`src/rtl/lsu_if.sv`:
```
// ============================================================================
// Module      : lsu_if
// Description : Request, data-memory and writeback signal bundle for the LSU.
// Revision    : 1.0 - initial release
// ============================================================================
`default_nettype none

interface lsu_if;
    logic        req_valid;
    logic        req_ready;
    logic        req_we;
    logic [1:0]  req_size;
    logic        req_unsigned;
    logic [31:0] req_addr;
    logic [31:0] req_wdata;
    logic [4:0]  req_rd;

    logic        mem_req;
    logic        mem_we;
    logic [3:0]  mem_be;
    logic [31:0] mem_addr;
    logic [31:0] mem_wdata;
    logic        mem_ack;
    logic [31:0] mem_rdata;

    logic        rsp_valid;
    logic [31:0] rsp_rdata;
    logic [4:0]  rsp_rd;
    logic        rsp_err;

    // LSU side
    modport slave (
        input  req_valid, req_we, req_size, req_unsigned, req_addr, req_wdata, req_rd,
        input  mem_ack, mem_rdata,
        output req_ready,
        output mem_req, mem_we, mem_be, mem_addr, mem_wdata,
        output rsp_valid, rsp_rdata, rsp_rd, rsp_err
    );

    // Pipeline / memory side
    modport master (
        output req_valid, req_we, req_size, req_unsigned, req_addr, req_wdata, req_rd,
        output mem_ack, mem_rdata,
        input  req_ready,
        input  mem_req, mem_we, mem_be, mem_addr, mem_wdata,
        input  rsp_valid, rsp_rdata, rsp_rd, rsp_err
    );
endinterface

`default_nettype wire

```
`src/rtl/lsu.sv`:
```
// ============================================================================
// Module      : lsu
// Description : Single-outstanding load/store unit with lane steering and
//               sign/zero extension. Misaligned accesses error without bus use.
// Revision    : 1.0 - initial release
// ============================================================================
`default_nettype none

module lsu #(
    parameter int DATA_WIDTH = 32
) (
    input  wire logic clk,
    input  wire logic rst_n,
    lsu_if.slave      bus,
    output logic      busy
);

    typedef enum logic [1:0] {
        IDLE = 2'd0,
        BUS  = 2'd1,
        RESP = 2'd2
    } state_t;

    state_t                  state;
    logic [1:0]              off;
    logic [1:0]              size;
    logic                    is_unsigned;
    logic                    is_store;
    logic [4:0]              rd;

    logic                    misaligned;
    logic [3:0]              be_next;
    logic [DATA_WIDTH-1:0]   wdata_next;
    logic [DATA_WIDTH-1:0]   load_shift;
    logic [DATA_WIDTH-1:0]   load_ext;

    assign bus.req_ready = (state == IDLE);
    assign busy          = (state != IDLE);

    always_comb begin
        misaligned = 1'b0;
        be_next    = 4'b1111;
        wdata_next = bus.req_wdata;
        unique case (bus.req_size)
            2'b00: begin
                be_next    = 4'b0001 << bus.req_addr[1:0];
                wdata_next = {4{bus.req_wdata[7:0]}};
            end
            2'b01: begin
                misaligned = bus.req_addr[0];
                be_next    = 4'b0011 << bus.req_addr[1:0];
                wdata_next = {2{bus.req_wdata[15:0]}};
            end
            2'b10: begin
                misaligned = |bus.req_addr[1:0];
            end
            default: begin
                misaligned = 1'b1;
            end
        endcase
    end

    // Bring the addressed lane down to bit 0 before extending.
    always_comb begin
        load_shift = bus.mem_rdata >> {off, 3'b000};
        load_ext   = load_shift;
        unique case (size)
            2'b00:   load_ext = is_unsigned ? {24'd0, load_shift[7:0]}
                                            : {{24{load_shift[7]}}, load_shift[7:0]};
            2'b01:   load_ext = is_unsigned ? {16'd0, load_shift[15:0]}
                                            : {{16{load_shift[15]}}, load_shift[15:0]};
            default: load_ext = load_shift;
        endcase
    end

    always_ff @(posedge clk) begin
        if (!rst_n) begin
            state         <= IDLE;
            off           <= 2'b00;
            size          <= 2'b00;
            is_unsigned   <= 1'b0;
            is_store      <= 1'b0;
            rd            <= 5'd0;
            bus.mem_req   <= 1'b0;
            bus.mem_we    <= 1'b0;
            bus.mem_be    <= 4'b0000;
            bus.mem_addr  <= '0;
            bus.mem_wdata <= '0;
            bus.rsp_valid <= 1'b0;
            bus.rsp_rdata <= '0;
            bus.rsp_rd    <= 5'd0;
            bus.rsp_err   <= 1'b0;
        end else begin
            unique case (state)
                IDLE: begin
                    if (bus.req_valid) begin
                        off         <= bus.req_addr[1:0];
                        size        <= bus.req_size;
                        is_unsigned <= bus.req_unsigned;
                        is_store    <= bus.req_we;
                        rd          <= bus.req_rd;
                        if (misaligned) begin
                            state         <= RESP;
                            bus.rsp_valid <= 1'b1;
                            bus.rsp_err   <= 1'b1;
                            bus.rsp_rdata <= '0;
                            bus.rsp_rd    <= bus.req_rd;
                        end else begin
                            state         <= BUS;
                            bus.mem_req   <= 1'b1;
                            bus.mem_we    <= bus.req_we;
                            bus.mem_be    <= be_next;
                            bus.mem_addr  <= {bus.req_addr[31:2], 2'b00};
                            bus.mem_wdata <= wdata_next;
                        end
                    end
                end
                BUS: begin
                    if (bus.mem_ack) begin
                        state         <= RESP;
                        bus.mem_req   <= 1'b0;
                        bus.rsp_valid <= 1'b1;
                        bus.rsp_err   <= 1'b0;
                        bus.rsp_rd    <= rd;
                        bus.rsp_rdata <= is_store ? '0 : load_ext;
                    end
                end
                default: begin
                    state         <= IDLE;
                    bus.rsp_valid <= 1'b0;
                end
            endcase
        end
    end

endmodule

`default_nettype wire

```
`src/flat_wrapper.sv`:
```
// flat-port wrapper written by rule: the top's interface ports become plain ports
module lsu_flat 
#(
    parameter int DATA_WIDTH = 32
)
  (clk, rst_n, busy, bus_req_valid, bus_req_we, bus_req_size, bus_req_unsigned, bus_req_addr, bus_req_wdata, bus_req_rd, bus_mem_ack, bus_mem_rdata, bus_req_ready, bus_mem_req, bus_mem_we, bus_mem_be, bus_mem_addr, bus_mem_wdata, bus_rsp_valid, bus_rsp_rdata, bus_rsp_rd, bus_rsp_err);
  lsu_if bus_i ();
  input  wire logic clk;
  input  wire logic rst_n;
  output logic busy;
  input wire logic [$bits(bus_i.req_valid)-1:0] bus_req_valid;
  input wire logic [$bits(bus_i.req_we)-1:0] bus_req_we;
  input wire logic [$bits(bus_i.req_size)-1:0] bus_req_size;
  input wire logic [$bits(bus_i.req_unsigned)-1:0] bus_req_unsigned;
  input wire logic [$bits(bus_i.req_addr)-1:0] bus_req_addr;
  input wire logic [$bits(bus_i.req_wdata)-1:0] bus_req_wdata;
  input wire logic [$bits(bus_i.req_rd)-1:0] bus_req_rd;
  input wire logic [$bits(bus_i.mem_ack)-1:0] bus_mem_ack;
  input wire logic [$bits(bus_i.mem_rdata)-1:0] bus_mem_rdata;
  output wire logic [$bits(bus_i.req_ready)-1:0] bus_req_ready;
  output wire logic [$bits(bus_i.mem_req)-1:0] bus_mem_req;
  output wire logic [$bits(bus_i.mem_we)-1:0] bus_mem_we;
  output wire logic [$bits(bus_i.mem_be)-1:0] bus_mem_be;
  output wire logic [$bits(bus_i.mem_addr)-1:0] bus_mem_addr;
  output wire logic [$bits(bus_i.mem_wdata)-1:0] bus_mem_wdata;
  output wire logic [$bits(bus_i.rsp_valid)-1:0] bus_rsp_valid;
  output wire logic [$bits(bus_i.rsp_rdata)-1:0] bus_rsp_rdata;
  output wire logic [$bits(bus_i.rsp_rd)-1:0] bus_rsp_rd;
  output wire logic [$bits(bus_i.rsp_err)-1:0] bus_rsp_err;
  assign bus_i.req_valid = bus_req_valid;
  assign bus_i.req_we = bus_req_we;
  assign bus_i.req_size = bus_req_size;
  assign bus_i.req_unsigned = bus_req_unsigned;
  assign bus_i.req_addr = bus_req_addr;
  assign bus_i.req_wdata = bus_req_wdata;
  assign bus_i.req_rd = bus_req_rd;
  assign bus_i.mem_ack = bus_mem_ack;
  assign bus_i.mem_rdata = bus_mem_rdata;
  assign bus_req_ready = bus_i.req_ready;
  assign bus_mem_req = bus_i.mem_req;
  assign bus_mem_we = bus_i.mem_we;
  assign bus_mem_be = bus_i.mem_be;
  assign bus_mem_addr = bus_i.mem_addr;
  assign bus_mem_wdata = bus_i.mem_wdata;
  assign bus_rsp_valid = bus_i.rsp_valid;
  assign bus_rsp_rdata = bus_i.rsp_rdata;
  assign bus_rsp_rd = bus_i.rsp_rd;
  assign bus_rsp_err = bus_i.rsp_err;
  lsu #(.DATA_WIDTH(DATA_WIDTH)) u_core (.clk(clk), .rst_n(rst_n), .bus(bus_i), .busy(busy));
endmodule
```
`config.mk`:
```
export PLATFORM = asap7
export DESIGN_NAME = lsu_flat
export DESIGN_NICKNAME = d
export VERILOG_FILES = /design/src/rtl/lsu_if.sv /design/src/rtl/lsu.sv /design/src/flat_wrapper.sv
export SDC_FILE = /design/constraint.sdc
export NUM_CORES = 1
export LEC_CHECK = 0
export BUFFER_PORTS_ARGS = -buffer_cell BUFx2_ASAP7_75t_R
export CAP_MARGIN = 10
export CORE_ASPECT_RATIO = 0.6
export CORE_MARGIN = 1
export CORE_UTILIZATION = 25
export CORNER = BC
export CTS_CLUSTER_SIZE = 40
export DETAILED_ROUTE_END_ITERATION = 10
export PLACE_DENSITY = 0.47
export SLEW_MARGIN = 10
export SYNTH_ARGS = -nofsm -noshare
export SYNTH_HDL_FRONTEND = slang
export SYNTH_SLANG_ARGS = --single-unit
```
`constraint.sdc`:
```
# times in ps, capacitances in fF
create_clock -name clk -period 514 [get_ports clk]
set_clock_uncertainty 10 [all_clocks]
set_input_delay 154.2 -clock clk [delete_from_list [all_inputs] [get_ports clk]]
set_output_delay 154.2 -clock clk [all_outputs]
set_load 2 [all_outputs]
```
==> metrics.txt, run 1 <==
die area around 400 um2; register area share after synthesis between 40% and 50%; # setup viols final 0; hold_buf cts 0; Clock Sinks 120; drt drc 0; Max Freq 2.779 GHz; die height about 16 um; CP delay by family, top flip-flops; RePlAce Congestion around 0.55; DPL Wire Length roughly 1800 um; Clock Path Buffers 2; CP Capture Type output port; Rel. slew slack around half; largest area contributor in the netlist DFFHQNx1; WP data arrival a little under 200 ps; post-synthesis cell area 82.60 um2; antenna viol nets, final 0; first-pass GRT wire length approximately 3600 um; Via density about 7; peak supply drop 3.052 mV; Area Growth Syn to Fin 28.01%; Yosys Warn Count 1; slowest CP cell DFFHQNx1; gr usage total about 7.3%; initial drt markers 210; Tightest Pin Transition about 160 ps; final hold vios 0; clock-pin slew on the worst setup and hold paths between 9 and 10 ps; commonest non-fill, non-tap cell in the layout BUFx2; vias in the first global route ~6.2k; Starting Density 25.59%; total grt overflow 0; crit share post-route a little over two thirds; Die X-Extent around 25 um; HP Class reg -> reg; TritonCTS clock tree done; Skew-Pair Late Insertion Delay between 50 and 60 ps; max_cap viols 0; critical-path cell list AND2x2, INVx1, BUFx2; post_cts resized 0; Cells after DPL about 940; fin util 32.76%; count of non-filler cells in the finished layout between 900 and 1k; Sum Neg Setup Slack 0 ps; share of cells above drive strength 1 roughly half; # port buffers about 220; largest net degree at the start of global routing 69; synth top area cells DFFHQNx1 (42%), OA211x2 (13%), INVx1 (6.6%); cts bufs inserted 17; Yosys reg bits 120; average wire per standard cell 2.564 um; RSZ-0062 raised after global routing no; worst-path maximum fanout 12; Tmin final between 300 and 400 ps; via count 6799; synthesized instance count between 600 and 700; crit path kind reg -> out; largest stage delay on the critical path ~65 ps; total power draw 1.214 mW; htree depth 4; outcome finished clean; core area around 320 um2; Critical Path RT ~350 ps; Nets 967; DR pass1 iterations 4; root buf cell BUFx8; Leak Pwr 69.96 nW; Final Slew Violations 0; WP buf/inv 2; Power Dens Cells ~11000 nW/um2; Synth top area share 42.37%; critical path launch point type flop; post-synth cell types 25; antenna cells 0; Cell Rows between 50 and 60; most frequent cells in the layout BUFx2 (217), INVx1 (124), DFFHQNx1 (120), OA211x2 (95), AO21x1 (61); I/O pin total 220; Synth Area per Inst between 0.1 and 0.15 um2; Post-CTS Setup Inserts 0; routed wire length approximately 2500 um
[worst reg2reg max path: cells and delay by family (launching register included)]
family | cells | stage delay, ps
and+or+nand+nor | 1 | 14
AOI/OAI and AO/OA | 4 | 122
buffers and inverters | 2 | 52
DFF | 1 | 95
[per-layer routing]
| metal | GRT usage (%) | wire [um] | vias to the layer above |
|---|---|---|---|
| M1 | - | - | 2661 |
| M2 | 18.16 | 1127 | 3553 |
| M3 | 10.61 | 916 | 411 |
| M4 | 4.083 | 255 | 170 |
| M5 | 3.787 | 195 | 4 |
| M6 | 0 | 0 | 0 |
| M7 | 0 | 0 | - |
[registers in the layout (all words and copies together) (netlist names), 2 cells and up]
| register | cells |
|---|---|
| u_core.bus.mem_wdata | 32 |
| u_core.bus.rsp_rdata | 32 |
| u_core.bus.mem_addr | 30 |
| u_core.bus.rsp_rd | 5 |
| u_core.rd | 5 |
| u_core.bus.mem_be | 4 |
| u_core.off | 2 |
| u_core.size | 2 |
| u_core.state | 2 |
[kinds of logic after synthesis]
logic type | synth area share, %
buf+inv | 11.86
compound gates | 28.42
flops | 42.37
other cells | 0.05296
simple gates | 17.30
[metrics by stage]
stage	setup slack (ps)	hold slack [ps]	area, um2
finish	154.2	35.07	105.7
global route	145.0	35.87	105.7
CTS	152.2	35.04	105.7
detailed placement	131.0	34.18	97.70
global placement	132.9	33.94	97.70
floorplan	185.3	38.78	82.64
[final timing paths]
kind              slack, ps  cells past startpoint                                     to                                  start
setup / recovery        154                      3                                   busy           u_core.state[1]$_SDFFE_PN0P_
hold / removal           35                      2  u_core.bus.rsp_rdata[15]$_SDFFE_PN0P_  u_core.bus.rsp_rdata[15]$_SDFFE_PN0P_
setup reg to reg        216                      7  u_core.bus.rsp_rdata[28]$_SDFFE_PN0P_             u_core.off[0]$_SDFFE_PN0P_
hold reg to reg          35                      2  u_core.bus.rsp_rdata[15]$_SDFFE_PN0P_  u_core.bus.rsp_rdata[15]$_SDFFE_PN0P_
[cells in the mapped netlist]
cell,n
DFFHQNx1,120
OR3x1,60
INVx1,124
AO21x1,61
AND2x2,53
TIELOx1,1
BUFx3,5
NAND2x1,17
AND2x4,2
OAI21x1,1
AO221x1,13
NAND2x2,1
OR2x2,19
BUFx6f,5
AOI21x1,1
NOR2x1,4
OA211x2,95
BUFx2,44
AO221x2,10
AO22x1,10
AO22x2,1
AND3x1,3
AND4x1,2
OA21x2,8
AO32x1,9
[power breakdown]
group / switching [mW] / internal [mW]
registers: 0.0132 / 0.390
logic: 0.0978 / 0.102
clock network: 0.186 / 0.425
[layout make-up]
class	instances	area (um2)
inverters	124	5.424
fillers	1545	217.0
clock buffers	26	7.552
tie cells	2	0.08748
well taps	102	2.974
multi-input cells	370	37.82
flip-flops and latches	120	34.99
repair buffers	223	16.40
clock inverters	6	0.4811
Power figures use the tool's default switching activity.
==> run 2: changes to the inputs <==
Clock period 514 ps to 336 ps, I/O delays scaled along.
==> metrics.txt, run 2 (same netlist as run 1, synthesis figures left out) <==
vias in the first global route 6403; antenna viol nets, final 0; worst-path maximum fanout 11; worst r2r src u_core.off[1]$_SDFFE_PN0P_; drt drc 0; hold_buf cts 0; Final Worst Setup Slack around 48 ps; Starting Density between 20 and 30%; WP buf/inv 3; RSZ-0062 raised after global routing no; Leak Pwr approximately 70 nW; Tmin final 288.4 ps; worst hold path depth 2; Rel. slew slack between 60 and 70%; WP data arrival around 180 ps; root buf cell BUFx8; Post-CTS Setup Inserts 0; peak supply drop between 6 and 7 mV; final hold vios 0; worst slack at placement around 34 ps; Hold Path End u_core.bus.rsp_rdata[15]$_SDFFE_PN0P_; hold_ws approximately 35 ps; fin util about 33%; Power Dens Cells between 15000 and 20000 nW/um2; Area Growth Syn to Fin 29.51%; TritonCTS clock tree done; routed wire length around 2500 um; antenna cells 0; DR pass1 iterations 4; cts bufs inserted 17; crit path kind reg -> out; post-placement cell area slightly below 100 um2; die area approximately 410 um2; core area ~320 um2; Tightest Pin Transition 109.1 ps; critical-path cell list BUFx3, AND2x2, INVx1, BUFx2; # setup viols final 0; Sum Neg Setup Slack 0 ps; CP delay by family, top buffers and inverters; total grt overflow 0; Skew-Pair Late Insertion Delay between 50 and 60 ps; largest net degree at the start of global routing 57; gr usage total 7.391%; Cells after DPL between 900 and 1k; hold wc startpoint u_core.bus.rsp_rdata[15]$_SDFFE_PN0P_; Final Instance Area between 100 and 150 um2; count of non-filler cells in the finished layout about 980; R2R Setup Slk ~78 ps; most frequent cells in the layout BUFx2 (219), INVx1 (124), DFFHQNx1 (120), OA211x2 (95), AO21x1 (61); outcome finished clean; Nets 977; I/O pin total 220; R2R depth 7; initial drt markers ~190; Clock Sinks between 100 and 150; Clock Path Buffers 2; RePlAce Congestion roughly 0.56; slowest CP cell DFFHQNx1; die height between 15 and 20 um; first-pass GRT wire length 3671 um; # port buffers approximately 220; crit share post-route ~86%; largest stage delay on the critical path 36 ps; Via density 6.966; Regs by FF count u_core.bus.mem_wdata: 32 flops, u_core.bus.rsp_rdata: 32 flops, u_core.bus.mem_addr: 30 flops; DPL Wire Length 1864 um; clock-pin slew on the worst setup and hold paths roughly 9 ps; worst flop-to-flop path endpoint u_core.bus.rsp_rdata[25]$_SDFFE_PN0P_; Cell Rows just over 50; HP Class reg -> reg; Critical Path RT 225 ps; Die X-Extent between 20 and 30 um; Final Slew Violations 0; share of cells above drive strength 1 51.65%; via count around 7k; Max Freq about 3.5 GHz; CP Capture Type output port; critical path launch point type flop; post_cts resized 0; htree depth 4; max_cap viols 0; average wire per standard cell about 2.5 um; total power draw around 1.9 mW; commonest non-fill, non-tap cell in the layout BUFx2
==> run 2: changes by cell type in the layout (fill, tap and decap cells not counted) <==
cell / before / now
BUFx3: 5 / 15
INVx3: 5 / 1
BUFx24: 3 / 4
INVx6: 1 / 0
BUFx4f: 4 / 3
INVx5: 0 / 3
BUFx2: 217 / 219
==> run 2: area by class of cell <==
type | instances | area, um2
Clock buffer | 28 | 8.019
Clock inverter | 4 | 0.3791
Fill cell | 1544 | 215.7
Inverter | 124 | 5.424
Multi-Input combinational cell | 370 | 37.82
Sequential cell | 120 | 34.99
Tap cell | 102 | 2.974
Tie cell | 2 | 0.08748
Timing Repair Buffer | 233 | 17.28
==> run 2: worst register-to-register path, stage by stage (launching register included) <==
cell and delay (ps):
DFFHQNx1 35, BUFx3 23, INVx1 32, OA211x2 46, OR3x1 26, NOR2x1 11
OA211x2 38, AO221x2 28
==> run 2: where the power goes <==
group,total [mW],internal (mW),switching (mW)
clock network,0.971,0.687,0.284
registers,0.612,0.597,0.0152
logic,0.313,0.157,0.156
total,1.90,1.44,0.455
==> run 2: worst max path at each step <==
stage	start	endpoint	slack (ps)	depth (start not counted)
5_1_grt	u_core.state[1]$_SDFFE_PN0P_	busy	40	4
2_1_floorplan	bus_req_size[0]	u_core.bus.rsp_rdata[21]$_SDFFE_PN0P_	61	9
3_3_place_gp	bus_req_addr[0]	u_core.bus.rsp_rdata[2]$_SDFFE_PN0P_	37	8
3_5_place_dp	bus_req_addr[0]	u_core.bus.rsp_rdata[4]$_SDFFE_PN0P_	34	8
4_1_cts	u_core.state[1]$_SDFFE_PN0P_	busy	47	4
6_report	u_core.state[1]$_SDFFE_PN0P_	busy	48	4
==> run 2: layer usage <==
metal / vias up / GRT usage (%) / wire, um
M1: 2681 / - / -
M2: 3582 / 18.11 / 1115
M3: 413 / 10.88 / 921
M4: 168 / 4.102 / 259
M5: 4 / 3.965 / 205
M6: 0 / 0 / 0
M7: - / 0 / 0
==> run 3: changes to the inputs <==
Settings changed: BUFFER_PORTS_ARGS -buffer_cell BUFx2_ASAP7_75t_R to -buffer_cell BUFx3_ASAP7_75t_R, REMOVE_ABC_BUFFERS from default to 1.
==> metrics.txt, run 3 (same netlist as run 1, synthesis figures left out) <==
Tmin final about 270 ps; Flop pwr share ~32%; largest net degree at the start of global routing 53; Critical Path RT 225 ps; clock-pin slew on the worst setup and hold paths about 9 ps; Via density 7.017; hold_buf cts 0; gr usage total 7.551%; Area Growth Syn to Fin 33.33%; cts bufs inserted 17; WP buf/inv 2; Nets 977; Final Worst Setup Slack a little over 60 ps; antenna cells 0; CP Capture Type output port; die height between 15 and 20 um; peak supply drop 5.155 mV; most frequent cells in the layout BUFx3 (229), INVx1 (124), DFFHQNx1 (120), OA211x2 (95), AO21x1 (61); # fillers ~1.6k; largest stage delay on the critical path about 48 ps; crit share post-route between 80% and 90%; Leak Pwr about 77 nW; routed wire length roughly 2500 um; RePlAce Congestion about 0.55; slowest CP cell DFFHQNx1; TritonCTS clock tree done; post-placement cell area between 100 and 150 um2; DPL Wire Length 1871 um; die area 409.5 um2; Final Instance Area approximately 110 um2; Stages on worst setup path 3; max_cap viols 0; Skew-Pair Late Insertion Delay between 50 and 60 ps; Clock Path Buffers 2; critical path launch point type flop; I/O pin total between 200 and 250; crit path kind reg -> out; root buf cell BUFx8; Final Slew Violations 0; final hold vios 0; Gate power share ~18%; Starting Density 25.59%; sw frac between 20 and 25%; # setup viols final 0; Clock Sinks between 100 and 150; worst hold path depth 2; R2R Setup Slk roughly 81 ps; Power Dens Cells between 15000 and 20000 nW/um2; WP data arrival between 150 and 200 ps; Psw around 0.44 mW; DR pass1 iterations 4; share of cells above drive strength 1 between 50% and 60%; Regs by FF count u_core.bus.mem_wdata: 32 flops, u_core.bus.rsp_rdata: 32 flops, u_core.bus.mem_addr: 30 flops; post_cts resized 0; average wire per standard cell roughly 2.6 um; Post-CTS Setup Inserts 0; CP delay by family, top flip-flops; Max Freq 3.638 GHz; Pint about 1.5 mW; Die X-Extent ~25 um; core area around 320 um2; Tightest Pin Transition approximately 100 ps; clock share of power approximately 50%; first-pass GRT wire length about 3800 um; antenna viol nets, final 0; Cell Rows around 50; worst slack at placement about 23 ps; worst-path maximum fanout 8; htree depth 4; initial drt markers between 150 and 200; via count roughly 6.9k; Rel. slew slack 68.03%; total grt overflow 0; vias in the first global route 6512; RSZ-0062 raised after global routing no; Sum Neg Setup Slack 0 ps; commonest non-fill, non-tap cell in the layout BUFx3; R2R depth 6; outcome finished clean; critical-path cell list AND2x2, INVx1, BUFx3; # port buffers around 220; HP Class reg -> reg; drt drc 0
[run 3: power groups by stage]
stage	clock, mW	combinational [mW]	sequential [mW]
3_5_place_dp	0	0.340	0.626
5_1_grt	0.983	0.356	0.614
2_1_floorplan	0	0.200	0.628
6_report	0.951	0.337	0.613
3_3_place_gp	0	0.341	0.626
4_1_cts	0.967	0.342	0.613
[run 3: path summary, 6_finish.rpt]
check,startpoint,to
worst max-delay path,u_core.state[1]$_SDFFE_PN0P_,busy
worst min register to register,u_core.bus.rsp_rdata[13]$_SDFFE_PN0P_,u_core.bus.rsp_rdata[13]$_SDFFE_PN0P_
worst min-delay path,u_core.bus.rsp_rdata[13]$_SDFFE_PN0P_,u_core.bus.rsp_rdata[13]$_SDFFE_PN0P_
worst max register to register,u_core.off[0]$_SDFFE_PN0P_,u_core.bus.rsp_rdata[23]$_SDFFE_PN0P_
[run 3: worst reg2reg max path: cells and delay by family (launching register included)]
kind	cells	stage delay (ps)
AOI/OAI and AO/OA	3	86
DFF	1	66
buffers and inverters	1	36
and+or+nand+nor	2	46
[run 3: per-layer routing]
metal / share of wire, % / GRT usage [%] / routed length [um] / vias to the layer above
M1: - / - / - / 2680
M2: 42 / 17.77 / 1077 / 3577
M3: 40 / 12.32 / 1010 / 467
M4: 11 / 3.913 / 276 / 167
M5: 6.7 / 3.540 / 171 / 0
M6: 0 / 0 / 0 / 0
M7: 0 / 0 / 0 / -
[run 3: final cells by class]
cell class / count / area (um2) / share of cell area (%)
Tap cell: 102 / 2.974 / 2.701
Clock buffer: 30 / 8.077 / 7.335
Multi-Input combinational cell: 370 / 37.88 / 34.40
Timing Repair Buffer: 233 / 20.62 / 18.72
Tie cell: 2 / 0.08748 / 0.07944
Clock inverter: 1 / 0.07290 / 0.06620
Sequential cell: 120 / 34.99 / 31.78
Inverter: 124 / 5.424 / 4.925
[run 3: per-stage QoR]
stage	hold slack, ps	cells	utilization, %	total power [mW]
2_1_floorplan	38.79	616	-	0.8279
3_3_place_gp	36.30	951	31.60	0.9675
3_5_place_dp	36.46	951	31.60	0.9665
4_1_cts	36.81	982	34.12	1.921
5_1_grt	38.12	982	34.12	1.953
6_report	36.86	982	34.12	1.901
